$ cat config.mk
export PLATFORM = ihp-sg13g2
export DESIGN_NAME = pipe_hazard_ctrl
export DESIGN_NICKNAME = d
export VERILOG_FILES = /design/src/rtl/pipe_hazard_ctrl.sv
export SDC_FILE = /design/constraint.sdc
export NUM_CORES = 1
export LEC_CHECK = 0
export ABC_AREA = 1
export BUFFER_PORTS_ARGS = -buffer_cell sg13g2_buf_2
export CORE_ASPECT_RATIO = 0.75
export CORE_UTILIZATION = 45
export CTS_BUF_LIST = sg13g2_buf_8
export DETAILED_ROUTE_END_ITERATION = 7
export GPL_TIMING_DRIVEN = 0
export PLACE_DENSITY = 0.81
export SLEW_MARGIN = 15
export SYNTH_ARGS = -nofsm -noshare
export SYNTH_HDL_FRONTEND = slang
export SYNTH_SLANG_ARGS = --single-unit
$ cat constraint.sdc
create_clock -name clk -period 2 [get_ports clk]
set_clock_uncertainty 0.1 [all_clocks]
set_input_delay 0.6 -clock clk [delete_from_list [all_inputs] [get_ports clk]]
set_output_delay 0.6 -clock clk [all_outputs]
set_load 0.02 [all_outputs]
$ cat src/rtl/pipe_hazard_ctrl.sv
// Stall/flush controller for the 5-stage pipeline: load-use stalls, branch flushes,
// data-memory freeze with a bounded wait, sticky timeout flag and a stall-cycle counter.
module pipe_hazard_ctrl #(
    parameter int MEM_TIMEOUT = 16,
    parameter int CNT_W       = 16
) (
    input  logic             clk,
    input  logic             rst,
    input  logic [4:0]       id_rs,
    input  logic [4:0]       id_rt,
    input  logic             idex_memread,
    input  logic [4:0]       idex_rt,
    input  logic             branch_taken,
    input  logic             exmem_memread,
    input  logic             exmem_memwrite,
    input  logic             mem_ready,
    output logic             pc_write,
    output logic             ifid_write,
    output logic             ifid_flush,
    output logic             idex_write,
    output logic             idex_flush,
    output logic             exmem_write,
    output logic             memwb_bubble,
    output logic             mem_err,
    output logic [CNT_W-1:0] stall_cnt
);

    typedef enum logic [0:0] {
        RUN      = 1'b0,
        MEM_WAIT = 1'b1
    } state_t;

    localparam logic [7:0]       TMO_LAST = 8'(MEM_TIMEOUT - 1);
    localparam logic [CNT_W-1:0] CNT_ONE  = CNT_W'(1);
    localparam logic [CNT_W-1:0] CNT_MAX  = {CNT_W{1'b1}};

    state_t           state_r;
    logic [7:0]       wait_cnt_r;
    logic             mem_err_r;
    logic [CNT_W-1:0] stall_cnt_r;

    logic mem_acc_s;
    logic load_use_s;
    logic tmo_s;
    logic freeze_s;

    assign mem_err   = mem_err_r;
    assign stall_cnt = stall_cnt_r;

    // Hazard detection; register $0 never produces a load-use stall.
    always_comb begin
        mem_acc_s  = exmem_memread | exmem_memwrite;
        load_use_s = idex_memread & (idex_rt != 5'd0) &
                     ((idex_rt == id_rs) | (idex_rt == id_rt));
        tmo_s      = (state_r == MEM_WAIT) & (wait_cnt_r == TMO_LAST) & ~mem_ready;
        freeze_s   = mem_acc_s & ~mem_ready & ~tmo_s;
    end

    // Pipeline-register controls, prioritised reset > freeze > branch > load-use.
    always_comb begin
        pc_write     = 1'b1;
        ifid_write   = 1'b1;
        ifid_flush   = 1'b0;
        idex_write   = 1'b1;
        idex_flush   = 1'b0;
        exmem_write  = 1'b1;
        memwb_bubble = 1'b0;
        if (rst) begin
            ifid_flush   = 1'b1;
            idex_flush   = 1'b1;
            memwb_bubble = 1'b1;
        end else if (freeze_s) begin
            pc_write     = 1'b0;
            ifid_write   = 1'b0;
            idex_write   = 1'b0;
            exmem_write  = 1'b0;
            memwb_bubble = 1'b1;
        end else if (branch_taken) begin
            ifid_flush   = 1'b1;
            idex_flush   = 1'b1;
        end else if (load_use_s) begin
            pc_write     = 1'b0;
            ifid_write   = 1'b0;
            idex_flush   = 1'b1;
        end else begin
            pc_write     = 1'b1;
            idex_flush   = 1'b0;
        end
    end

    // Memory-wait FSM with timeout and sticky error flag.
    always_ff @(posedge clk) begin
        if (rst) begin
            state_r    <= RUN;
            wait_cnt_r <= 8'd0;
            mem_err_r  <= 1'b0;
        end else begin
            case (state_r)
                RUN: begin
                    wait_cnt_r <= 8'd0;
                    if (mem_acc_s && !mem_ready) begin
                        state_r <= MEM_WAIT;
                    end else begin
                        state_r <= RUN;
                    end
                end
                MEM_WAIT: begin
                    if (!mem_acc_s || mem_ready) begin
                        state_r <= RUN;
                    end else if (tmo_s) begin
                        state_r   <= RUN;
                        mem_err_r <= 1'b1;
                    end else begin
                        wait_cnt_r <= wait_cnt_r + 8'd1;
                    end
                end
                default: begin
                    state_r    <= RUN;
                    wait_cnt_r <= 8'd0;
                end
            endcase
        end
    end

    // Saturating count of cycles in which the PC did not advance.
    always_ff @(posedge clk) begin
        if (rst) begin
            stall_cnt_r <= '0;
        end else if (!pc_write && (stall_cnt_r != CNT_MAX)) begin
            stall_cnt_r <= stall_cnt_r + CNT_ONE;
        end else begin
            stall_cnt_r <= stall_cnt_r;
        end
    end

endmodule

# Word-level counts from Yosys, hierarchy flattened
# Index checks and enable logic that the tools add are counted.
totals:
  reg_bits: 26
  latchBits: 0
  ram_bits: 0
  rom_bits: 0
  in_bits: 22
  output_inout_bits: 24
  word_cells: 55
  n_memories: 0
op_classes:
  add_sub_neg: 2
  n_mul: 0
  div: 0
  order_cmp: 0
  n_eq_ne: 6
  shifts: 0
  n_mux: 22
  n_bitwise: 12
  n_reduce_logical: 9
ops:
  columns: ["operator", "n"]
  rows:
  - ["two-way mux 1 bit", 18]
  - ["adder 16 x 1 -> 16 bit, second input constant", 1]
  - ["two-way mux 8 bit", 2]
  - ["inequality test 16 bit, second input constant", 1]
  - ["case mux 8 bit (2 select lines)", 1]
  - ["== test 5 bit", 2]
  - ["adder 8 x 1 -> 8 bit, second input constant", 1]
  - ["== test 8 x 4 -> 1 bit, second input constant", 1]
  - ["bitwise AND 1 bit", 6]
  - ["nonzero test 5 bit", 1]
  - ["inequality test 2 bit, second input constant", 2]
  - ["inverter 1 bit", 4]
  - ["logical NOT 1 bit", 3]
  - ["AND reduction 3 bit", 1]
  - ["logical AND 1 bit", 2]
  - ["bitwise OR 1 bit", 2]
  - ["case mux 1 bit (2 select lines)", 1]
  - ["AND reduction 2 bit", 1]
  - ["logical OR 1 bit", 1]

# Depth between registers and ports, before layout
# Gate-level depths: netlist of the first run.
depth:
  depth_word: 9
  mapped_depth: 11
  ltp_nobuf: 11

# Worst setup path before layout of the first run
# Ideal clock, no wire load.
synth_timing:
  kind: "input port to output port"
  startpoint: "input port exmem_memread"
  endpoint: "output port pc_write"
  arrival_ps: 1561
  required_ps: 1300
  slack_ps: -261
  stages: 9
  path_buffers: 2
  cell_sequence: "nor2_1 -> nor2_1 -> nand2_1 -> nor2_1 -> inv_1 -> a21oi_2 -> buf_2 -> inv_1 -> buf_1"
synth_via:
  elab_chain_len: 5
synth_rtl:
  columns: ["item", "line", "rtl"]
  rows:
  - ["from (decl)", "14", "input logic exmem_memread,"]
  - ["bitwise OR 1 bit", "52", "mem_acc_s = exmem_memread | exmem_memwrite;"]
  - ["bitwise AND 1 bit (2 in series)", "56", "freeze_s = mem_acc_s & ~mem_ready & ~tmo_s;"]
  - ["two-way mux 1 bit (2 in series)", null, null]
  - ["to (decl)", "17", "output logic pc_write,"]
# No other way between the ends.

# Final worst setup path of the first run
layout_timing:
  startpoint: "input port id_rs[0]"
  endpoint: "output port pc_write"
layout_via:
  elab_chain_len: 7
layout_rtl:
  columns: ["item", "line", "rtl"]
  rows:
  - ["from (decl)", "9", "input logic [4:0] id_rs,"]
  - ["== test 5 bit", "54", "((idex_rt == id_rs) | (idex_rt == id_rt));"]
  - ["bitwise OR 1 bit", "54", null]
  - ["bitwise AND 1 bit", "53", "load_use_s = idex_memread & (idex_rt != 5'd0) &"]
  - ["two-way mux 1 bit", "81", "end else if (load_use_s) begin"]
  - ["two-way mux 1 bit", "78", "end else if (branch_taken) begin"]
  - ["two-way mux 1 bit", "72", "end else if (freeze_s) begin"]
  - ["two-way mux 1 bit", "68", "if (rst) begin"]
# No other way between the ends.

==> results.cfg, run 1 <==
[worst_setup_path]
worst_setup_path_end_kind = output port
critPathArrivalTime_ns = 1.64
critPathMaxFanout = 3
critPathKind = in2out
crit_required_ns = 1.30
startpoint_type = input pin

[global_route]
overflow = 0
grt_pass1_vias = 1594
grt_max_degree = 9
antenna_found_initial = 0
grt_pass1_wl_mm = 9.55
track_usage_pct = 6.50

[timing]
fin_tns_setup_ns = -1.81
finalHoldViolCount = 0
layout_worst_path_cycle_share_pct = 117
finalWorstSetupSlack_ns = -0.339
slew_violations = 0
finalSetupViolCount = 11
fmax_ghz = 0.428
slew_headroom_pct = 92.4
fanout_violations = 0
rsz0062_at_grt = yes
worstMarginPinSlew_ns = 0.191
fin_crit_ns = 2.34

[power_and_ir_drop]
leakagePower_uw = 0.133
ir_drop_uv = 2230
power_density_nw_per_um2 = 297
finalPower_uw = 1230

[placement]
place.gp.congestion = 0.467
dp_hpwl_mm = 4.51
io_buffers = 45

[clocking]
clk_path_buf_depth = 2
cts.sinks = 26
cts_hold_repair.buffers = 0
clk_latency_ns = 0.14
cts_root_buf = buf_8
clkTransAtPathRegs_ns = 0.03
htree_levels = 2
cts_tree = done
cts_buffers = 5

[floorplanning]
num_io_pins = 46
initial_core_util_pct = 48.7
nWellTaps = 0
die_w_microns = 127
die_h_microns = 104
die-area_sq_um = 13200
core_region_area_sq_um = 5860
fp-row-count = 17

[cells_and_area]
drive_above_1_share_pct = 25.7
areaGrowthSynthToFinish_pct = 45.0
n_antenna_cell = 0
final_nets = 326

[synthesis]
synth_top_area_cell = dfrbpq_1
syn_area_sq_um = 2850
seq_area_frac_synth_pct = 44.7
synth_top_area_share_pct = 44.7
syn_area_per_cell_sq_um = 14.2
netlist_instances = 201
ys_seq_elements = 26
synth.distinct_cells = 23
synth_ff_type = dfrbpq_1
synthTopCellsByArea = dfrbpq_1, nor2_1, xnor2_1
ys_warn_count = 1

[outcome]
violations = negative setup slack
outcome = finished with violations

[drt]
drt-vias-per-instance = 5.08
finalWirelength_mm = 6.20
dr.pass1.iters = 4
vias = 1543
drt_iter0_drc = 73
wl_per_cell_microns = 20.4
drcViolationCount = 0
antenna_left = 0

[job]
maxCapViolations = 0

[hold_path]
hp-class = reg2reg
==> routing by layer <==
metal	global-route usage [%]	routed length, microns
Metal2	15.6	3200
Metal4	0.216	146
Metal5	0	2
Metal3	10.8	2850
==> critical path, cell delays in order <==
cell and delay, ns:
buf_2 0.06, xor2_1 0.10, nor2_1 0.08, nand4_1 0.12, o21ai_1 0.08, nand3_1 0.14, a21oi_2 0.13, buf_8 0.10
buf_16 0.07, inv_8 0.02, buf_16 0.07, buf_16 0.07
==> flip-flops by register name (all words and copies together) (netlist names) <==
register,flops
stall_cnt,16
mem_err,1
wait_cnt_r,8
state_r,1
==> power by group <==
group          internal (uW)  switching (uW)  total, uW
clock                    188             128        315
combinational           86.8            83.1        170
sequential               729            12.8        742
==> final timing paths <==
path / slack, ns / endpoint / start / depth (start not counted)
setup / recovery: -0.34 / pc_write / id_rs[0] / 12
hold / removal: 0.20 / mem_err / mem_err / 2
setup reg to reg: 0.03 / stall_cnt[8] / stall_cnt[0] / 13
hold reg to reg: 0.20 / mem_err / mem_err / 2
==> Yosys cell counts, types with 4 or more instances <==
master	count
nand2b_1	4
dfrbpq_1	26
nor3_1	8
xnor2_1	16
nor2b_1	4
a21oi_1	11
nand2_1	22
xor2_1	5
inv_1	17
o21ai_1	5
nand3_1	23
nand4_1	4
nor2_1	39
==> stage by stage <==
step | std cells | setup WS, ns | cell area [sq um] | hold slack, ns | utilization [%]
6_report | 304 | -0.339 | 4140 | 0.200 | 70.6
5_1_grt | 304 | -0.456 | 4140 | 0.228 | 70.6
4_1_cts | 292 | -0.363 | 3950 | 0.208 | 67.4
3_5_place_dp | 277 | -0.757 | 3540 | 0.199 | 60.4
3_3_place_gp | 271 | -0.434 | 3490 | 0.189 | 59.6
2_1_floorplan | 226 | -0.146 | 3090 | 0.177 | -
==> layout make-up <==
class | instances | area, sq um
Fill cell | 304 | 1730
Multi-Input combinational cell | 150 | 1440
Sequential cell | 26 | 1280
Timing Repair Buffer | 71 | 853
Tie cell | 26 | 189
Buffer | 6 | 136
Clock buffer | 5 | 118
Inverter | 18 | 116
Clock inverter | 2 | 10.9
==> logic make-up (layout without fill, tap and decap cells) <==
| kind of cell | after synthesis | count (layout) | share of synthesized area (%) |
|---|---|---|---|
| AOI/OAI and AO/OA | 17 | 17 | 5.60 |
| and+or+nand+nor | 112 | 112 | 33.2 |
| DFF | 26 | 26 | 44.7 |
| other | 1 | 26 | 0.254 |
| xor gates and xnor gates | 21 | 21 | 10.7 |
| buffers and inverters | 24 | 102 | 5.60 |
==> cells in the final DEF (no fill, tap or decap), types with 10 or more instances in the layout <==
cell type	count
dfrbpq_1	24
buf_1	22
nor2_1	37
inv_1	16
nand3_1	23
buf_2	40
xnor2_1	16
tiehi	26
nand2_1	19
a21oi_1	10
buf_8	12
==> timing repair <==
action / CTS / global route
setup buffers: 8 / 14
hold endpoints to repair: 0 / 0
resized for setup: 22 / 14
pin swaps: 9 / 9
endpoints found under the setup margin: 16 / 20
(Power assumes the default switching activity.)
==> run 2, diff against run 1 <==
GPL_ROUTABILITY_DRIVEN = 0   (was unset)
TNS_END_PERCENT = 5   (was unset)
==> run 2 against run 1 <==
Power shrank 0.37%; hold slack barely moved; flip-flop and latch count stayed put; the flow still finishes with violations (negative setup slack); via count is 3.3% lower; clock-buffer cell count did not move; final cell count shrank 3.6%; combinational power decreased by 3%; critical endpoint unchanged; utilization down 1.6 points; sequential power about the same; non-clock buffer count decreased by 11; register-to-register slack got worse by 0.19 ns; routed wire length decreased by 3.6%.
==> results.cfg, run 2 (same netlist as run 1, synthesis figures left out) <==
[floorplanning]
die-area_sq_um = 13200
die_h_microns = 104
nWellTaps = 0
fp-row-count = 17
die_w_microns = 127
core_region_area_sq_um = 5860
num_io_pins = 46
initial_core_util_pct = 48.7

[power_and_ir_drop]
power_density_nw_per_um2 = 303
power_frac_seq_pct = 60.7
leakagePower_uw = 0.138
p_int_uw = 1000
combPwrFrac_pct = 13.5
switching_share_pct = 18.2
p_switching_uw = 223
ir_drop_uv = 3360
clockPowerShare_pct = 25.8

[cells_and_area]
final_nets = 315
final_cell_mix = buf_2, nor2_1, tiehi
areaGrowthSynthToFinish_pct = 41.6
largest_register_ffs = 16
fillers = 309
final_util_pct = 68.9
final_cells = 293
drive_above_1_share_pct = 25.3
n_antenna_cell = 0
final_common_cell = buf_2

[global_route]
grtUsagemetal3_pct = 10.7
antenna_found_initial = 0
grt_pass1_wl_mm = 9.38
use_metal2_pct = 15.4
grt_max_degree = 9
track_usage_pct = 6.39
metal4_usage_pct = 0
grt_pass1_vias = 1552
overflow = 0
busiest_layer = Metal2

[worst_setup_path]
crit_required_ns = 1.30
r2r-start = stall_cnt[0]
critPathArrivalTime_ns = 1.64
r2r-end = stall_cnt[9]
critPathMaxFanout = 3
cp-startpoint = id_rs[0]
worst_setup_path_end_kind = output port
reg2reg_depth = 13
crit_end = pc_write
startpoint_type = input pin
r2r_setup_slack_ns = -0.16
critPathKind = in2out

[drt]
drcViolationCount = 0
drt_iter0_drc = 129
antenna_left = 0
dr.pass1.iters = 4
drt-vias-per-instance = 5.09
vias = 1492
finalWirelength_mm = 5.97
wl_per_cell_microns = 20.4

[timing]
fanout_violations = 0
fin_tns_setup_ns = -3.23
slew_headroom_pct = 90.3
finalWorstSetupSlack_ns = -0.338
slew_violations = 0
layout_worst_path_cycle_share_pct = 117
finalHoldViolCount = 0
worstMarginPinSlew_ns = 0.243
fmax_ghz = 0.428
finalSetupViolCount = 17
rsz0062_at_grt = yes
fin_crit_ns = 2.34

[clocking]
cts.sinks = 26
clk_latency_ns = 0.14
cts_root_buf = buf_8
clk_path_buf_depth = 2
cts_buffers = 5
htree_levels = 2
cts_tree = done
clkTransAtPathRegs_ns = 0.03

[placement]
place_inst = 277
dp_hpwl_mm = 4.51
io_buffers = 45

[outcome]
violations = negative setup slack
outcome = finished with violations

[hold_path]
hp-class = reg2reg

[job]
maxCapViolations = 0
-- run 2: critical path, cell delays in order --
cell and delay (ns):
buf_2 0.06, xor2_1 0.10, nor2_1 0.08, nand4_1 0.12, o21ai_1 0.08, nand3_1 0.15, a21oi_2 0.13, buf_8 0.10
buf_16 0.07, inv_8 0.02, buf_16 0.07, buf_16 0.07
-- run 2: timing repair --
item / 4_1_cts / 5_1_grt
gates resized for setup: 24 / 9
setup endpoints to repair: 16 / 20
pin swaps: 8 / 8
cloned: 0 / 0
hold buffers: 0 / 0
setup buffers: 5 / 5
-- run 2: area by class of cell --
type / instances / area (sq um) / area share, %
clock inverter: 2 / 10.9 / 0.270
multi-input combinational: 150 / 1420 / 35.1
buffer: 6 / 136 / 3.37
inverter: 18 / 116 / 2.88
tie: 26 / 189 / 4.67
timing repair buffer: 60 / 773 / 19.1
sequential: 26 / 1280 / 31.6
clock buffer: 5 / 118 / 2.92
-- run 2: worst min-delay path by stage --
stage | depth (start not counted) | startpoint | endpoint
6_report | 2 | mem_err | mem_err
2_1_floorplan | 2 | wait_cnt_r[0] | wait_cnt_r[0]
5_1_grt | 2 | wait_cnt_r[7] | wait_cnt_r[7]
4_1_cts | 2 | mem_err | mem_err
3_5_place_dp | 2 | mem_err | mem_err
3_3_place_gp | 2 | mem_err | mem_err
-- run 2: stage by stage --
step | hold WS (ns) | total power, uW | setup WS, ns | area (sq um)
final | 0.200 | 1220 | -0.338 | 4040
after global routing | 0.228 | 1270 | -0.440 | 4040
after CTS | 0.208 | 1220 | -0.363 | 3940
after detailed placement | 0.199 | 882 | -0.757 | 3540
after global placement | 0.189 | 875 | -0.434 | 3490
after floorplan | 0.177 | 828 | -0.146 | 3090
-- run 2: power groups by stage --
stage / clock network [uW] / logic (uW) / registers (uW)
4_1_cts: 325 / 157 / 742
3_3_place_gp: 0 / 129 / 747
5_1_grt: 349 / 180 / 744
3_5_place_dp: 0 / 134 / 747
2_1_floorplan: 0 / 73.5 / 754
6_report: 316 / 165 / 742
-- run 2: per-layer routing --
layer / wire length, microns / part of all wire (%) / vias to the layer above
Metal5: 0 / 0 / -
Metal4: 80 / 1.3 / 0
Metal3: 2810 / 47 / 15
Metal2: 3080 / 52 / 649
Metal1: - / - / 828
==> run 3, diff against run 2 <==
PLACE_DENSITY = 0.78   (was 0.81)
clock period = 2.19 ns   (was 2 ns; I/O delays follow)
==> run 3 against run 2 <==
The flow still finishes with violations (negative setup slack); non-clock buffer count up 8; sequential power fell by 8.5%; first-iteration DRC count fell by 6.2%; combinational power shrank 3%; power is 7.6% lower; critical path depth unchanged; clock-buffer cell count did not move; critical path type unchanged; critical endpoint unchanged.
==> results.cfg, run 3 (same netlist as run 1, synthesis figures left out) <==
[power_and_ir_drop]
combPwrFrac_pct = 14.1
ir_drop_uv = 2910
leakagePower_uw = 0.139
clockPowerShare_pct = 25.8
power_density_nw_per_um2 = 274
p_switching_uw = 214
switching_share_pct = 18.9
p_int_uw = 917
power_frac_seq_pct = 60.0

[drt]
drt-vias-per-instance = 5.28
antenna_left = 0
drt_iter0_drc = 121
drcViolationCount = 0
vias = 1588
finalWirelength_mm = 6.47
wl_per_cell_microns = 21.5
dr.pass1.iters = 4

[global_route]
grt_pass1_wl_mm = 10.5
antenna_found_initial = 0
grt_max_degree = 9
track_usage_pct = 7.10
grt_pass1_vias = 1642
overflow = 0

[floorplanning]
die-area_sq_um = 13200
core_region_area_sq_um = 5860
initial_core_util_pct = 48.7
fp-row-count = 17
nWellTaps = 0
die_w_microns = 127
die_h_microns = 104
num_io_pins = 46

[worst_setup_path]
slowest_delay_ns = 0.14
startpoint_type = input pin
critPathKind = in2out
crit_required_ns = 1.43
cpMostUsedCell = buf_16
crit_chain = buf_2 -> xor2_1 -> nor2_2 -> nand3_1 -> o21ai_1 -> nand3_1 -> a21oi_2 -> buf_8 -> buf_16 -> inv_8 -> buf_16 -> buf_16
critPathMaxFanout = 3
worst_setup_path_end_kind = output port
cp_slowest_cell = nand3_1
critPathArrivalTime_ns = 1.69

[clocking]
cts_tree = done
cts_buffers = 5
htree_levels = 2
clkTransAtPathRegs_ns = 0.03
cts_root_buf = buf_8
cts.sinks = 26
clk_path_buf_depth = 2
clk_latency_ns = 0.14
cts_hold_repair.buffers = 0

[timing]
fmax_ghz = 0.409
finalHoldViolCount = 0
worstMarginPinSlew_ns = 0.223
finalSetupViolCount = 5
slew_violations = 0
fin_crit_ns = 2.44
layout_worst_path_cycle_share_pct = 112
fin_tns_setup_ns = -0.751
finalWorstSetupSlack_ns = -0.255
rsz0062_at_grt = yes
fanout_violations = 0
slew_headroom_pct = 91.1

[cells_and_area]
areaGrowthSynthToFinish_pct = 44.4
n_antenna_cell = 0
final_common_cell = buf_2
largest_register_ffs = 16
final_nets = 323
postLayoutCellArea_sq_um = 4120
final_cells = 301
fillers = 286
final_cell_mix = buf_2, nor2_1, tiehi
drive_above_1_share_pct = 28.6

[placement]
place_inst = 277
dp_hpwl_mm = 4.66
pre_cts_slack_ns = -0.696
io_buffers = 45
postPlaceCellArea_sq_um = 3540

[hold_path]
hp-class = reg2reg

[outcome]
violations = negative setup slack
outcome = finished with violations

[job]
maxCapViolations = 0
[run 3: cell count changes in the layout (fill, tap and decap cells not counted)]
| cell | before | now |
|---|---|---|
| buf_16 | 6 | 5 |
| buf_4 | 2 | 6 |
| buf_1 | 11 | 13 |
| nand2_2 | 2 | 4 |
| nand2_1 | 22 | 20 |
| buf_2 | 40 | 43 |
| nor2_1 | 37 | 35 |
| nor2_2 | 2 | 4 |
| a21oi_1 | 11 | 9 |
| a21oi_2 | 1 | 3 |
[run 3: area by class of cell]
type	instances	area, sq um	share of cell area (%)
Multi-Input combinational cell	150	1440	35.1
Sequential cell	26	1280	31.0
Timing Repair Buffer	68	829	20.1
Tie cell	26	189	4.58
Buffer	6	134	3.26
Clock buffer	5	118	2.86
Inverter	18	116	2.82
Clock inverter	2	10.9	0.264
[run 3: worst paths after layout]
check               start      endpoint  slack (ns)  cells after the start
max              id_rt[1]      pc_write       -0.25                     12
min               mem_err       mem_err        0.19                      2
max reg2reg  stall_cnt[0]  stall_cnt[8]           0                     13
min reg2reg       mem_err       mem_err        0.19                      2
[run 3: timing repair]
action,in CTS,in global routing
setup buffers,26,4
gates resized for setup,26,21
pin swaps,10,14
hold endpoints to repair,0,0
endpoints found under the setup margin,16,19
[run 3: through the flow]
stage	utilization, %	power, uW	hold slack (ns)
floorplan	-	756	0.177
global placement	59.6	800	0.186
detailed placement	60.4	807	0.187
CTS	69.5	1130	0.195
global route	70.3	1170	0.206
finish	70.3	1130	0.193
[run 3: power groups by stage]
stage / Combinational (uW) / Clock (uW) / Sequential (uW)
after detailed placement: 124 / 0 / 683
after floorplan: 67.1 / 0 / 689
after CTS: 153 / 295 / 677
after global routing: 174 / 315 / 680
after global placement: 118 / 0 / 682
final: 160 / 292 / 679
[run 3: worst max-delay path, delay by kind of cell]
| family | cells | cell delay (ns) |
|---|---|---|
| xor+xnor | 1 | 0.11 |
| compound gates | 2 | 0.23 |
| simple gates | 3 | 0.30 |
| buf+inv | 6 | 0.39 |
[run 3: routing by layer]
| metal | vias up | wire [microns] | global-route usage [%] |
|---|---|---|---|
| Metal5 | - | 7 | 0 |
| Metal4 | 2 | 115 | 0 |
| Metal1 | 848 | - | - |
| Metal2 | 700 | 3380 | 17.5 |
| Metal3 | 38 | 2960 | 11.6 |
